==> config.mk <==
export PLATFORM = ihp-sg13g2
export DESIGN_NAME = voice_cmd_matcher
export DESIGN_NICKNAME = d
export VERILOG_FILES = /design/src/rtl/voice_cmd_matcher.sv
export SDC_FILE = /design/constraint.sdc
export NUM_CORES = 1
export LEC_CHECK = 0
export BUFFER_PORTS_ARGS = -buffer_cell sg13g2_buf_2
export CAP_MARGIN = 20
export CORE_MARGIN = 20
export CORE_UTILIZATION = 43
export CTS_CLUSTER_DIAMETER = 40
export DETAILED_ROUTE_END_ITERATION = 10
export GPL_TIMING_DRIVEN = 0
export HOLD_SLACK_MARGIN = 0.1
export PLACE_DENSITY_LB_ADDON = 0.2
export SYNTH_ARGS = -nofsm -noshare
export SYNTH_HDL_FRONTEND = slang
export SYNTH_SLANG_ARGS = --single-unit
export TNS_END_PERCENT = 1
==> constraint.sdc <==
create_clock -name i_clk -period 7.2 [get_ports i_clk]
set_input_delay 1.08 -clock i_clk [delete_from_list [all_inputs] [get_ports i_clk]]
set_output_delay 1.08 -clock i_clk [all_outputs]
set_load 0.03 [all_outputs]
==> src/rtl/voice_cmd_matcher.sv <==
// Voice-command matcher: records CHUNKS packed PDM words, scores them against N_DIRS templates, reports the best direction.
// Optional MATCH_MARGIN_EN: the winner must also lead the runner-up by at least MARGIN.
module voice_cmd_matcher #(
   parameter int N_DIRS      = 4,
   parameter int CHUNKS      = 2830,
   parameter int SAMPLE_W    = 8,
   parameter int ADDR_W      = 12,
   parameter int THRESH      = 15,
   parameter int DEFAULT_DIR = 1,
   parameter int MARGIN      = 64,
   localparam int DIR_W      = $clog2(N_DIRS),
   localparam int SCORE_W    = $clog2(4*CHUNKS+1),
   localparam int WORD_W     = 4*SAMPLE_W
) (
   input  logic                     i_clk,
   input  logic                     i_rst_n,
   input  logic                     i_enable,
   input  logic                     i_compare_en,
   input  logic                     i_sample_valid,
   input  logic [WORD_W-1:0]        i_sample_data,
   output logic                     o_sample_req,
   output logic                     o_rec_wr,
   output logic [ADDR_W-1:0]        o_rec_addr,
   output logic [WORD_W-1:0]        o_rec_wdata,
   input  logic [WORD_W-1:0]        i_rec_rdata,
   output logic [ADDR_W-1:0]        o_tmpl_addr,
   input  logic [N_DIRS*WORD_W-1:0] i_tmpl_rdata,
   output logic                     o_busy,
   output logic [DIR_W-1:0]         o_match,
   output logic                     o_match_valid
);

`ifdef MATCH_MARGIN_EN
   localparam bit MARGIN_EN = 1'b1;
`else
   localparam bit MARGIN_EN = 1'b0;
`endif

   localparam logic [ADDR_W:0]    C_CHUNKS  = (ADDR_W+1)'(CHUNKS);
   localparam logic [ADDR_W:0]    C_LAST    = (ADDR_W+1)'(CHUNKS-1);
   localparam logic [ADDR_W:0]    C_ONE     = (ADDR_W+1)'(1);
   localparam logic [SAMPLE_W:0]  C_THRESH  = (SAMPLE_W+1)'(THRESH);
   localparam logic [DIR_W-1:0]   C_DEFAULT = DIR_W'(DEFAULT_DIR);
   localparam logic [SCORE_W:0]   C_MARGIN  = (SCORE_W+1)'(MARGIN);

   typedef enum logic [1:0] {S_IDLE, S_RECORD, S_COMPARE, S_DECIDE} state_t;

   state_t               r_state;
   // One bit wider than the RAM address so the drain cycle can sit at CHUNKS.
   logic [ADDR_W:0]      r_addr;
   logic                 r_rd_valid;
   logic [SCORE_W-1:0]   r_score [N_DIRS];
   logic [DIR_W-1:0]     r_match;
   logic                 r_match_valid;

   logic                 w_in_range;
   logic                 w_wr;
   logic [2:0]           w_hits [N_DIRS];
   logic [SAMPLE_W:0]    w_a, w_b, w_diff;
   logic                 w_found, w_beats, w_margin_ok, w_ok;
   logic [DIR_W-1:0]     w_win;
   logic [SCORE_W-1:0]   w_second;

   assign w_in_range    = (r_addr < C_CHUNKS);
   assign o_sample_req  = (r_state == S_RECORD) && w_in_range;
   assign w_wr          = o_sample_req && i_enable && i_sample_valid;
   assign o_rec_wr      = w_wr;
   assign o_rec_addr    = r_addr[ADDR_W-1:0];
   assign o_tmpl_addr   = r_addr[ADDR_W-1:0];
   assign o_rec_wdata   = i_sample_data;
   assign o_busy        = (r_state != S_IDLE);
   assign o_match       = r_match;
   assign o_match_valid = r_match_valid;

   always_comb begin
      w_a = '0;
      w_b = '0;
      w_diff = '0;
      for (int d = 0; d < N_DIRS; d++) begin
         w_hits[d] = '0;
         for (int j = 0; j < 4; j++) begin
            w_a    = {1'b0, i_rec_rdata[j*SAMPLE_W +: SAMPLE_W]};
            w_b    = {1'b0, i_tmpl_rdata[d*WORD_W + j*SAMPLE_W +: SAMPLE_W]};
            w_diff = (w_a >= w_b) ? (w_a - w_b) : (w_b - w_a);
            if (w_diff <= C_THRESH)
               w_hits[d] = w_hits[d] + 3'd1;
         end
      end
   end

   always_comb begin
      w_found  = 1'b0;
      w_beats  = 1'b0;
      w_win    = C_DEFAULT;
      w_second = '0;
      for (int d = 0; d < N_DIRS; d++) begin
         w_beats = 1'b1;
         for (int e = 0; e < N_DIRS; e++)
            if (e != d && r_score[d] <= r_score[e])
               w_beats = 1'b0;
         if (w_beats) begin
            w_found = 1'b1;
            w_win   = DIR_W'(d);
         end
      end
      for (int e = 0; e < N_DIRS; e++)
         if (DIR_W'(e) != w_win && r_score[e] > w_second)
            w_second = r_score[e];
      w_margin_ok = ({1'b0, r_score[w_win]} >= ({1'b0, w_second} + C_MARGIN));
      w_ok        = w_found && (!MARGIN_EN || w_margin_ok);
   end

   always_ff @(posedge i_clk) begin
      if (!i_rst_n) begin
         r_state       <= S_IDLE;
         r_addr        <= '0;
         r_rd_valid    <= 1'b0;
         r_match       <= C_DEFAULT;
         r_match_valid <= 1'b0;
         for (int d = 0; d < N_DIRS; d++)
            r_score[d] <= '0;
      end else begin
         r_match_valid <= 1'b0;
         r_rd_valid    <= 1'b0;
         if (r_rd_valid)
            for (int d = 0; d < N_DIRS; d++)
               r_score[d] <= r_score[d] + SCORE_W'(w_hits[d]);
         case (r_state)
            S_IDLE: begin
               r_addr <= '0;
               for (int d = 0; d < N_DIRS; d++)
                  r_score[d] <= '0;
               if (i_enable)
                  r_state <= S_RECORD;
            end
            S_RECORD: begin
               if (!i_enable) begin
                  r_addr  <= '0;
                  r_state <= S_IDLE;
               end else if (w_wr) begin
                  if (r_addr == C_LAST) begin
                     r_addr  <= '0;
                     r_state <= i_compare_en ? S_COMPARE : S_IDLE;
                  end else begin
                     r_addr <= r_addr + C_ONE;
                  end
               end
            end
            S_COMPARE: begin
               // Read data returns one cycle after the address; the extra cycle drains the last word.
               if (w_in_range) begin
                  r_rd_valid <= 1'b1;
                  r_addr     <= r_addr + C_ONE;
               end else begin
                  r_addr  <= '0;
                  r_state <= S_DECIDE;
               end
            end
            S_DECIDE: begin
               r_match       <= w_ok ? w_win : C_DEFAULT;
               r_match_valid <= 1'b1;
               r_state       <= S_IDLE;
            end
            default: r_state <= S_IDLE;
         endcase
      end
   end

endmodule

Yosys cells after proc, flatten, opt, wreduce, memory -nomap -nowiden

Memory sizes are Yosys's and may differ from the RTL's.
Index checks and enable logic that the tools add are counted.
Widths: inputs -> output; s select.

RAM bits: 56
Input port bits: 197
Memories: 1
Register bits: 19

Memory list:

| name    | depth | bits a word | read ports | clocked after memory_dff | wr ports | RTL line | source |
|---|---|---|---|---|---|---|---|
| r_score | 4     | 14          | 4          | 0                        | 4        | 52       | `logic [SCORE_W-1:0] r_score [N_DIRS];` |

Add/subtract/negate cells: 49
$lt $le $gt $ge: 45
Equality and inequality tests: 8
Multiplexer cells: 82
Bitwise gates (word level): 8
Reductions and logical operators: 9

Operators with widths:

| kind                  | count |
|---|---|
| $sub 8x8->9           | 32 |
| $le 14x14->1          | 12 |
| $le 9x4->1 const B    | 16 |
| $mux 9                | 16 |
| $ge 8x8->1            | 16 |
| $mux 14               | 8 |
| $add 14x3->14         | 4 |
| $mux 13               | 4 |
| $pmux 13 s3           | 1 |
| $add 3x1->3 const B   | 12 |
| $mux 3                | 12 |
| $mux 1                | 30 |
| $mux 2                | 10 |
| $add 13x1->13 const B | 1 |
| $eq 13x12->1 const B  | 1 |
| $lt 13x12->1 const B  | 1 |
| $or 1x1->1            | 8 |
| $pmux 2 s4            | 1 |
| $eq 2x2->1 const B    | 2 |
| $ne 2x2->1 const B    | 2 |
| $reduce_and 2->1      | 2 |
| $reduce_and 4->1      | 1 |
| $logic_and 1x1->1     | 3 |
| $ne 3x2->1 const B    | 1 |
| other kinds (5)       | 5 |

Depth between registers and ports, before layout

Gate-level depths: netlist (run 1).

Depth after elaboration: 13
Depth in mapped cells: 21
Gate-level depth less buffers: 14

Worst setup path after synthesis (run 1)

No wires, ideal clock.

Path kind: input -> register
Start point: in i_rec_rdata[25]
End point: mem r_score[1][4] (netlist bit)
Arrival time: 3.196 ns
Path buffers: 4
Data required time: 7.082 ns
Slack: 3.885 ns
Cell stages on the path: 18
Path through: buf_8 -> nand2b_1 -> a221oi_1 -> o21ai_1 -> a221oi_1 -> buf_2 -> o21ai_1 -> a221oi_1 -> mux2_1 -> xnor2_1 -> nand3_1 -> buf_4 -> or4_1 -> nand3b_1 -> or2_1 -> buf_4 -> nand4_1 -> mux2_1

RTL lines:

| what            | RTL line | source |
|---|---|---|
| start, declared | 25       | `input logic [WORD_W-1:0] i_rec_rdata,` |
| end, declared   | 52       |  |

==> impl_metrics.toml, run 1 <==
[die]
core-area_sq_um = 63230
ios = 259
dieHeight_um = 293.9
die_w_um = 293.9
taps = 0
dieArea_sq_um = 86380
initial_core_util = 0.4384
row_count = 66

[power_and_ir_drop]
peakVddDrop_v = 0.0009628
leakagePower_uw = 2.113
power_density_nw_per_um2 = 51.63

[synth]
synth_seq_area_share = 0.1325
synth_comb_area_leader = "simple AND/OR/NAND/NOR gates"
synth-seq-cells = 75
yosys_warnings = 1
synth.avg_cell_area_sq_um = 10.72
synth_cells = 2587
synth_area_sq_um = 27720
synth_cell_types = 40
yosys.area_share.simple = 0.4015
synthMuxAreaShare = 0.03273
synth_compound_area_frac = 0.2368
synth_xor_xnor_area_share = 0.05865

[placement]
port_buffers = 154
dp_hpwl_mm = 60.80
routabilityCongestion = 0.5362

[routing]
drc = 0
dr.pass1.iters = 5
vias = 18456
drt_wl_total_mm = 72.03
wl_per_cell_um = 24.58
ant_nets = 0
drtIter0Drc = 1167
via_per_inst = 6.297

[critical_path]
r2r-end = "r_addr[12]"
path_max_fanout = 8
reg2reg_depth = 18
endpoint_kind = "flop"
critical_path_required_ps = 7360
regToRegStartpoint = "r_addr[5]"
start_kind = "input pin"
path_class = "in -> reg"
reg2reg_setup_slack_ps = 4550
critPathArrivalTime_ps = 4170

[status]
status = "finished with violations"
violations = "fanout limit"

[finish]
register_area_sq_um = 3674
layout_commonest_cell = "buf_1"
syn_to_final_growth_pct = 12.24
layout_common_cells = "buf_1 (324), nor2_1 (286), o21ai_1 (230), buf_2 (217), nand2_1 (207)"
final_layout_size_suffix_gt1_frac = 0.1044
fillers = 4073
fin_nets = 3125
multiInputGateArea_sq_um = 20230
fin_util = 0.4921
antenna_cells = 0

[timing]
relSlewSlack = 0.8032
setup_tns_ps = 0
finalSetupViolCount = 0
worst_pin_slew_ps = 493.4
rsz0062_at_grt = "no"
skew_ps = 5.024
slew_viol_final = 0
fmax_mhz = 249.3
finalHoldViolCount = 0
min_period_over_period = 0.5571
drv_fanout = 1
min_period_ps = 4011

[worst_hold_path]
hold-path-endpoint = "o_match[1]"
hold_depth = 2
min_path_type = "reg -> reg"
hold_start = "o_match[1]"

[global_route]
grtUsageTotal = 0.1060
grt_pass1_wl_mm = 111.4
antenna_found_initial = 0
grt_pass1_vias = 17627
gr-total-overflow = 0
grt_max_degree = 17

[cts]
clock_path_buffers = 2
cts_hold_buf = 0
cts-root-buf = "buf_8"
cts_tree = "done"
clk_latency_ps = 300
cts_setup_buffers = 0
path_clk_slew_ps = 30
cts_buffers = 17
cts_max_level = 4
post_cts_resized = 0
numClockSinks = 75

[job]
max_cap_violations = 0
where the power goes:
part | switching (uW) | total, uW | internal (uW)
logic | 319 | 556 | 236
clock network | 149 | 485 | 334
registers | 0.490 | 565 | 565
synth_stat cells:
library cell    n  share of area
nand2b_1      150          0.049
nand2_2         2        0.00079
a21oi_1       172          0.056
inv_8           1        0.00065
nand2_1       207          0.054
nor2b_2         2        0.00092
buf_2          63          0.021
or4_1          16         0.0084
nand3_1        94          0.031
a22oi_1        50          0.020
or2_1          35          0.011
dfrbpq_1       75           0.13
nor2b_1       120          0.039
and4_1         12         0.0063
nor4_2          7         0.0055
a21oi_2         6         0.0031
nand4_1        54          0.021
nor2_2          1        0.00039
buf_16          1         0.0016
xnor2_1        71          0.037
and2_1         61          0.020
a21o_1         59          0.027
buf_8          12          0.010
nor2_1        286          0.075
nand2b_2        3         0.0016
o21ai_1       230          0.075
buf_1         230          0.060
inv_2           6         0.0016
buf_4          30          0.016
nor3_2          1        0.00059
inv_1         137          0.027
xor2_1         41          0.021
mux2_1         50          0.033
or3_1          34          0.016
nor3_1         81          0.027
a221oi_1      106          0.056
nor4_1         38          0.015
nand3b_1       15         0.0069
tiehi           1        0.00026
and3_1         27          0.012
metal layers:
| layer | GRT usage | wire [um] | up-vias |
|---|---|---|---|
| Metal3 | 0.1665 | 31140 | 611 |
| Metal1 | - | - | 9464 |
| Metal4 | 0.004438 | 3463 | 6 |
| Metal2 | 0.2633 | 37390 | 8375 |
| Metal5 | 0 | 40 | - |
how the worst max path moves through the flow:
stage,from,endpoint,cells after the start
after floorplan,i_rec_rdata[25],r_score[1][4],18
after detailed placement,i_rec_rdata[3],r_score[3][10],19
final,i_rec_rdata[2],r_score[3][6],19
after global placement,i_rec_rdata[2],r_score[3][10],17
after global routing,i_rec_rdata[4],r_score[0][13],21
after CTS,i_rec_rdata[3],r_score[3][8],19
metrics by stage:
stage	hold slack [ps]	total power, uW	area [sq um]	std cells	worst slack (ps)
2_1_floorplan	298.0	985.4	28260	2661	3885
4_1_cts	334.1	1610	31120	2931	3173
5_1_grt	351.8	1688	31120	2931	2888
3_5_place_dp	328.3	1118	30340	2909	2859
6_report	332.9	1606	31120	2931	3189
3_3_place_gp	326.0	1097	29660	2815	3251
state kept, by name (all words and copies together) (netlist names):
name / flops
r_score: 56
r_addr: 13
o_match: 2
r_state: 2
o_match_valid: 1
r_rd_valid: 1
area by class of cell:
class,instances,share of cell area
tie cells,75,0.01749
plain buffers,336,0.09657
multi-input cells,2031,0.6501
flip-flops and latches,75,0.1181
inverters,144,0.02595
clock inverters,5,0.0008747
clock buffers,17,0.02408
repair buffers,248,0.06683
worst max-delay path, stage by stage:
cell and delay, ps:
buf_2 70, buf_4 90, buf_1 160, nand2b_2 110
o21ai_1 130, a221oi_1 110, a221oi_1 230, mux2_1 230
o21ai_1 110, nand4_1 140, nor4_2 460, or2_1 170
a221oi_1 120, or4_1 240, a21oi_2 170, buf_8 130
buf_1 170, nand4_1 160, a21oi_1 100
cell families (layout without fill, tap and decap cells):
group,Yosys count,count (layout)
flops,75,75
mux,50,50
compound gates,623,623
other cells,1,75
xor+xnor,112,112
simple gates,1246,1246
buf+inv,480,750
Note: power is estimated with default switching activity, not from simulation.
==> run 2, diff against run 1 <==
==> constraint.sdc (replaced) <==
create_clock -name i_clk -period 3.8 [get_ports i_clk]
set_input_delay 0.57 -clock i_clk [delete_from_list [all_inputs] [get_ports i_clk]]
set_output_delay 0.57 -clock i_clk [all_outputs]
set_load 0.03 [all_outputs]
==> impl_metrics.toml, run 2 (same netlist as run 1, synthesis figures left out) <==
[job]
max_cap_violations = 0

[routing]
ant_nets = 0
vias = 18456
drt_wl_total_mm = 72.03
dr.pass1.iters = 5
wl_per_cell_um = 24.58
drc = 0
via_per_inst = 6.297
wl_metal2_mm = 37.39
drtIter0Drc = 1167
metal4_length_mm = 3.463
metal3_length_mm = 31.14

[placement]
port_buffers = 154
routabilityCongestion = 0.5362
place_inst = 2909
dp_hpwl_mm = 60.80
place_area_sq_um = 30340

[critical_path]
reg2reg_depth = 18
reg2reg_setup_slack_ps = 1150
path_max_fanout = 8
path_class = "in -> reg"
start_kind = "input pin"
critical_path_required_ps = 3960
critPathArrivalTime_ps = 3660
endpoint_kind = "flop"

[timing]
relSlewSlack = 0.8032
finalSetupViolCount = 0
fmax_mhz = 285.6
worst_pin_slew_ps = 493.4
rsz0062_at_grt = "no"
min_period_over_period = 0.9213
slew_viol_final = 0
drv_fanout = 1
fin_hold_ws_ps = 332.9
finalHoldViolCount = 0
min_period_ps = 3501
skew_ps = 5.024

[finish]
top_register = "r_score"
fin_cells = 2931
fin_util = 0.4921
layout_common_cells = "buf_1 (324), nor2_1 (286), o21ai_1 (230), buf_2 (217), nand2_1 (207)"
reg.largest.list = "r_score (56), r_addr (13)"
fin_nets = 3125
layout_commonest_cell = "buf_1"
final_area_sq_um = 31120
final_layout_size_suffix_gt1_frac = 0.1044
antenna_cells = 0
syn_to_final_growth_pct = 12.24
largest_reg_flops = 56

[die]
die_w_um = 293.9
dieArea_sq_um = 86380
dieHeight_um = 293.9
initial_core_util = 0.4384
core-area_sq_um = 63230
row_count = 66
ios = 259
taps = 0

[power_and_ir_drop]
peakVddDrop_v = 0.001824
leakagePower_uw = 2.113
finalPower_uw = 3042
power_density_nw_per_um2 = 97.76

[cts]
post_cts_resized = 0
clock_path_buffers = 2
cts_setup_buffers = 0
cts_hold_buf = 0
cts_tree = "done"
clk_latency_ps = 300
numClockSinks = 75
cts-root-buf = "buf_8"
path_clk_slew_ps = 30
cts_max_level = 4
cts_buffers = 17

[worst_hold_path]
min_path_type = "reg -> reg"
hold_depth = 2

[global_route]
grt_pass1_vias = 17627
antenna_found_initial = 0
gr-total-overflow = 0
grt_max_degree = 17
grtUsageTotal = 0.1060
grt_pass1_wl_mm = 111.4

[status]
status = "finished with violations"
violations = "fanout limit"
==> run 2: cell counts in the layout (fill, tap and decap cells not counted) <==
Identical to the previous run, type by type.
==> run 2: metal layers <==
layer	up-vias	GRT usage	share of wire
Metal2	8375	0.2633	0.52
Metal3	611	0.1665	0.43
Metal5	-	0	0.00056
Metal4	6	0.004438	0.048
Metal1	9464	-	-
==> run 2: final timing paths <==
path	startpoint	to
worst min-delay path	o_match[1]	o_match[1]
worst max register to register	r_addr[5]	r_addr[12]
worst max-delay path	i_rec_rdata[2]	r_score[3][6]
worst min register to register	o_match[1]	o_match[1]
==> run 2: cell type report <==
class                   instances  area [sq um]
fillers                      4073         32110
multi-input cells            2031         20230
flip-flops and latches         75          3674
plain buffers                 336          3005
repair buffers                248          2079
inverters                     144         807.4
clock buffers                  17         749.3
tie cells                      75         544.3
clock inverters                 5         27.22
==> run 2: critical path: stages <==
cell and delay (ps):
buf_2 70, buf_4 90, buf_1 160, nand2b_2 110, o21ai_1 130, a221oi_1 110
a221oi_1 230, mux2_1 230, o21ai_1 110, nand4_1 140, nor4_2 460, or2_1 170
a221oi_1 120, or4_1 240, a21oi_2 170, buf_8 130, buf_1 170, nand4_1 160
a21oi_1 100
==> run 2: per-stage QoR <==
step / TNS [ps] / worst slack (ps)
2_1_floorplan: 0 / 995.5
3_3_place_gp: 0 / 360.9
3_5_place_dp: -120.5 / -31.41
4_1_cts: 0 / 282.9
5_1_grt: 0 / 10.99
6_report: 0 / 299.2
==> run 2: where the power goes <==
part / total, uW / switching, uW / internal [uW]
Clock: 918 / 283 / 634
Sequential: 1070 / 0.929 / 1070
Combinational: 1050 / 605 / 448
==> run 3, diff against run 2 <==
--- a/config.mk
+++ b/config.mk
@@ -5,6 +5,7 @@
 export SDC_FILE = /design/constraint.sdc
 export NUM_CORES = 1
 export LEC_CHECK = 0
+export ABC_AREA = 1
 export BUFFER_PORTS_ARGS = -buffer_cell sg13g2_buf_2
 export CAP_MARGIN = 20
 export CORE_MARGIN = 20
==> impl_metrics.toml, run 3 <==
[finish]
layout_commonest_cell = "nand2_1"
largest_reg_flops = 56
reg.largest.list = "r_score (56), r_addr (13)"
top_register = "r_score"
fin_nets = 2869
final_layout_size_suffix_gt1_frac = 0.1850
fin_cells = 2675
layout_common_cells = "nand2_1 (421), nor2_1 (314), inv_1 (314), buf_2 (215), o21ai_1 (186)"
antenna_cells = 0
syn_to_final_growth_pct = 14.27
fin_util = 0.5035

[synth]
dominantRegCellSynth = "dfrbpq_1"
synth.avg_cell_area_sq_um = 9.830
synth-seq-cells = 75
ys_top_cells_by_area = "dfrbpq_1 (16%), nand2_1 (13%), nor2_1 (9.8%), o21ai_1 (7.3%), inv_1 (7.3%)"
synth_cells = 2357
synthTopCellsByCount = "nand2_1 (422), nor2_1 (314), inv_1 (309)"
synth_seq_area_share = 0.1586
yosys.cell_count.top_type = "nand2_1"
synth_area_sq_um = 23170
synth_cell_types = 38
yosys.area.top_type = "dfrbpq_1"
yosys_warnings = 1
synth_top_area_frac = 0.1586

[status]
status = "finished with violations"
violations = "fanout limit"

[routing]
drtIter0Drc = 771
dr.pass1.iters = 5
vias = 14903
drc = 0
drt_wl_total_mm = 56.24
wl_per_cell_um = 21.03
via_per_inst = 5.571
ant_nets = 0

[timing]
skew_ps = 7.527
min_period_over_period = 0.9032
slew_viol_final = 0
min_period_ps = 3432
relSlewSlack = 0.8288
finalHoldViolCount = 0
fmax_mhz = 291.4
drv_fanout = 1
finalSetupViolCount = 0
fin_hold_ws_ps = 297.5
worst_pin_slew_ps = 429.2

[cts]
path_clk_slew_ps = 30
cts_buffers = 17
cts_max_level = 4
cts_tree = "done"
clock_path_buffers = 2
cts-root-buf = "buf_8"
numClockSinks = 75
clk_latency_ps = 300

[critical_path]
endpoint_kind = "flop"
max_stage_delay_ps = 290
crit_slowest_cell = "nand3_1"
regToRegStartpoint = "r_rd_valid"
path_class = "in -> reg"
path_max_fanout = 6
reg2reg_depth = 13
reg2reg_setup_slack_ps = 1760
critical_path_required_ps = 3980
crit_top_cell = "nand2_1"
r2r-end = "r_score[1][13]"
start_kind = "input pin"
critPathArrivalTime_ps = 3610

[placement]
routabilityCongestion = 0.5708
dp_hpwl_mm = 49.03
port_buffers = 204
place_inst = 2650

[die]
dieArea_sq_um = 74050
ios = 259
dieHeight_um = 272.1
initial_core_util = 0.4406
taps = 0
row_count = 60
core-area_sq_um = 52580
die_w_um = 272.1

[global_route]
antenna_found_initial = 0
grt_pass1_wl_mm = 88.50
grt_pass1_vias = 14661
gr-total-overflow = 0
grtUsageTotal = 0.09835
grt_max_degree = 17

[worst_hold_path]
hold_start = "o_match[1]"
hold_depth = 2
hold-path-endpoint = "o_match[1]"
min_path_type = "reg -> reg"

[power_and_ir_drop]
leakagePower_uw = 1.729
power_density_nw_per_um2 = 113.7
peakVddDrop_v = 0.002734

[job]
max_cap_violations = 0
## run 3: cell types whose count changed in the layout (fill, tap and decap cells not counted), moves of 86 or more
| cell | before | now |
|---|---|---|
| nand2_1 | 207 | 421 |
| inv_1 | 142 | 314 |
| nand2_2 | 2 | 98 |
| buf_1 | 324 | 130 |
| a221oi_1 | 106 | 11 |
| nand3_1 | 94 | 180 |
## run 3: how the worst max path moves through the flow
| stage | start | endpoint | slack (ps) | cells past startpoint |
|---|---|---|---|---|
| after floorplan | i_rec_rdata[9] | r_score[2][13] | 740 | 34 |
| after global placement | i_tmpl_rdata[106] | r_score[3][13] | 110 | 31 |
| after detailed placement | i_tmpl_rdata[106] | r_score[3][13] | 9 | 31 |
| after CTS | i_tmpl_rdata[106] | r_score[3][13] | 320 | 31 |
| after global routing | i_rec_rdata[10] | r_score[3][13] | -1 | 36 |
| final | i_tmpl_rdata[106] | r_score[3][13] | 370 | 35 |
## run 3: per-stage QoR
step	setup TNS (ps)	total power [uW]	worst slack (ps)	instance area, sq um
finish	0	3009	367.9	26480
global route	-1.449	3179	-1.449	26480
CTS	0	3023	324.1	26440
detailed placement	0	2107	9.147	25670
global placement	0	2070	111.3	25560
floorplan	0	1841	735.4	23710
## run 3: what timing repair did
| item | 4_1_cts | 5_1_grt |
|---|---|---|
| hold buffers | 0 | 0 |
| endpoints found under the setup margin | 0 | 3 |
| gates resized for setup | 0 | 1 |
| setup buffers | 0 | 3 |
| endpoints found under the hold margin | 0 | 0 |
## run 3: power by group
group          internal, uW  switching [uW]
registers              1080            3.95
logic                   390             626
clock network           634             270
## run 3: layout make-up
type | count | area, sq um
Timing Repair Buffer | 222 | 1989
Inverter | 355 | 2161
Tie cell | 75 | 544.3
Sequential cell | 75 | 3674
Multi-Input combinational cell | 1774 | 15830
Buffer | 152 | 1506
Fill cell | 3412 | 26110
Clock buffer | 17 | 749.3
Clock inverter | 5 | 27.22
## run 3: cells by family after synthesis
group | Yosys count | synth area share
AOI/OAI and AO/OA | 400 | 0.1669
xor gates and xnor gates | 49 | 0.03070
buffers and inverters | 507 | 0.1583
DFF | 75 | 0.1586
muxes | 1 | 0.0007832
other | 1 | 0.0003133
and+or+nand+nor | 1324 | 0.4845
## run 3: metal layers
layer	vias up	GRT usage	share of wire	routed length, um
Metal1	8041	-	-	-
Metal5	-	0.0006084	0.0027	152
Metal2	6480	0.2329	0.51	28920
Metal3	370	0.1639	0.45	25130
Metal4	12	0.002922	0.036	2043
## run 3: critical path: cells and delay by family
family / cells / cell delay [ps]
AOI/OAI and AO/OA: 4 / 380
buffers and inverters: 4 / 360
and+or+nand+nor: 26 / 2210
xor gates and xnor gates: 1 / 90
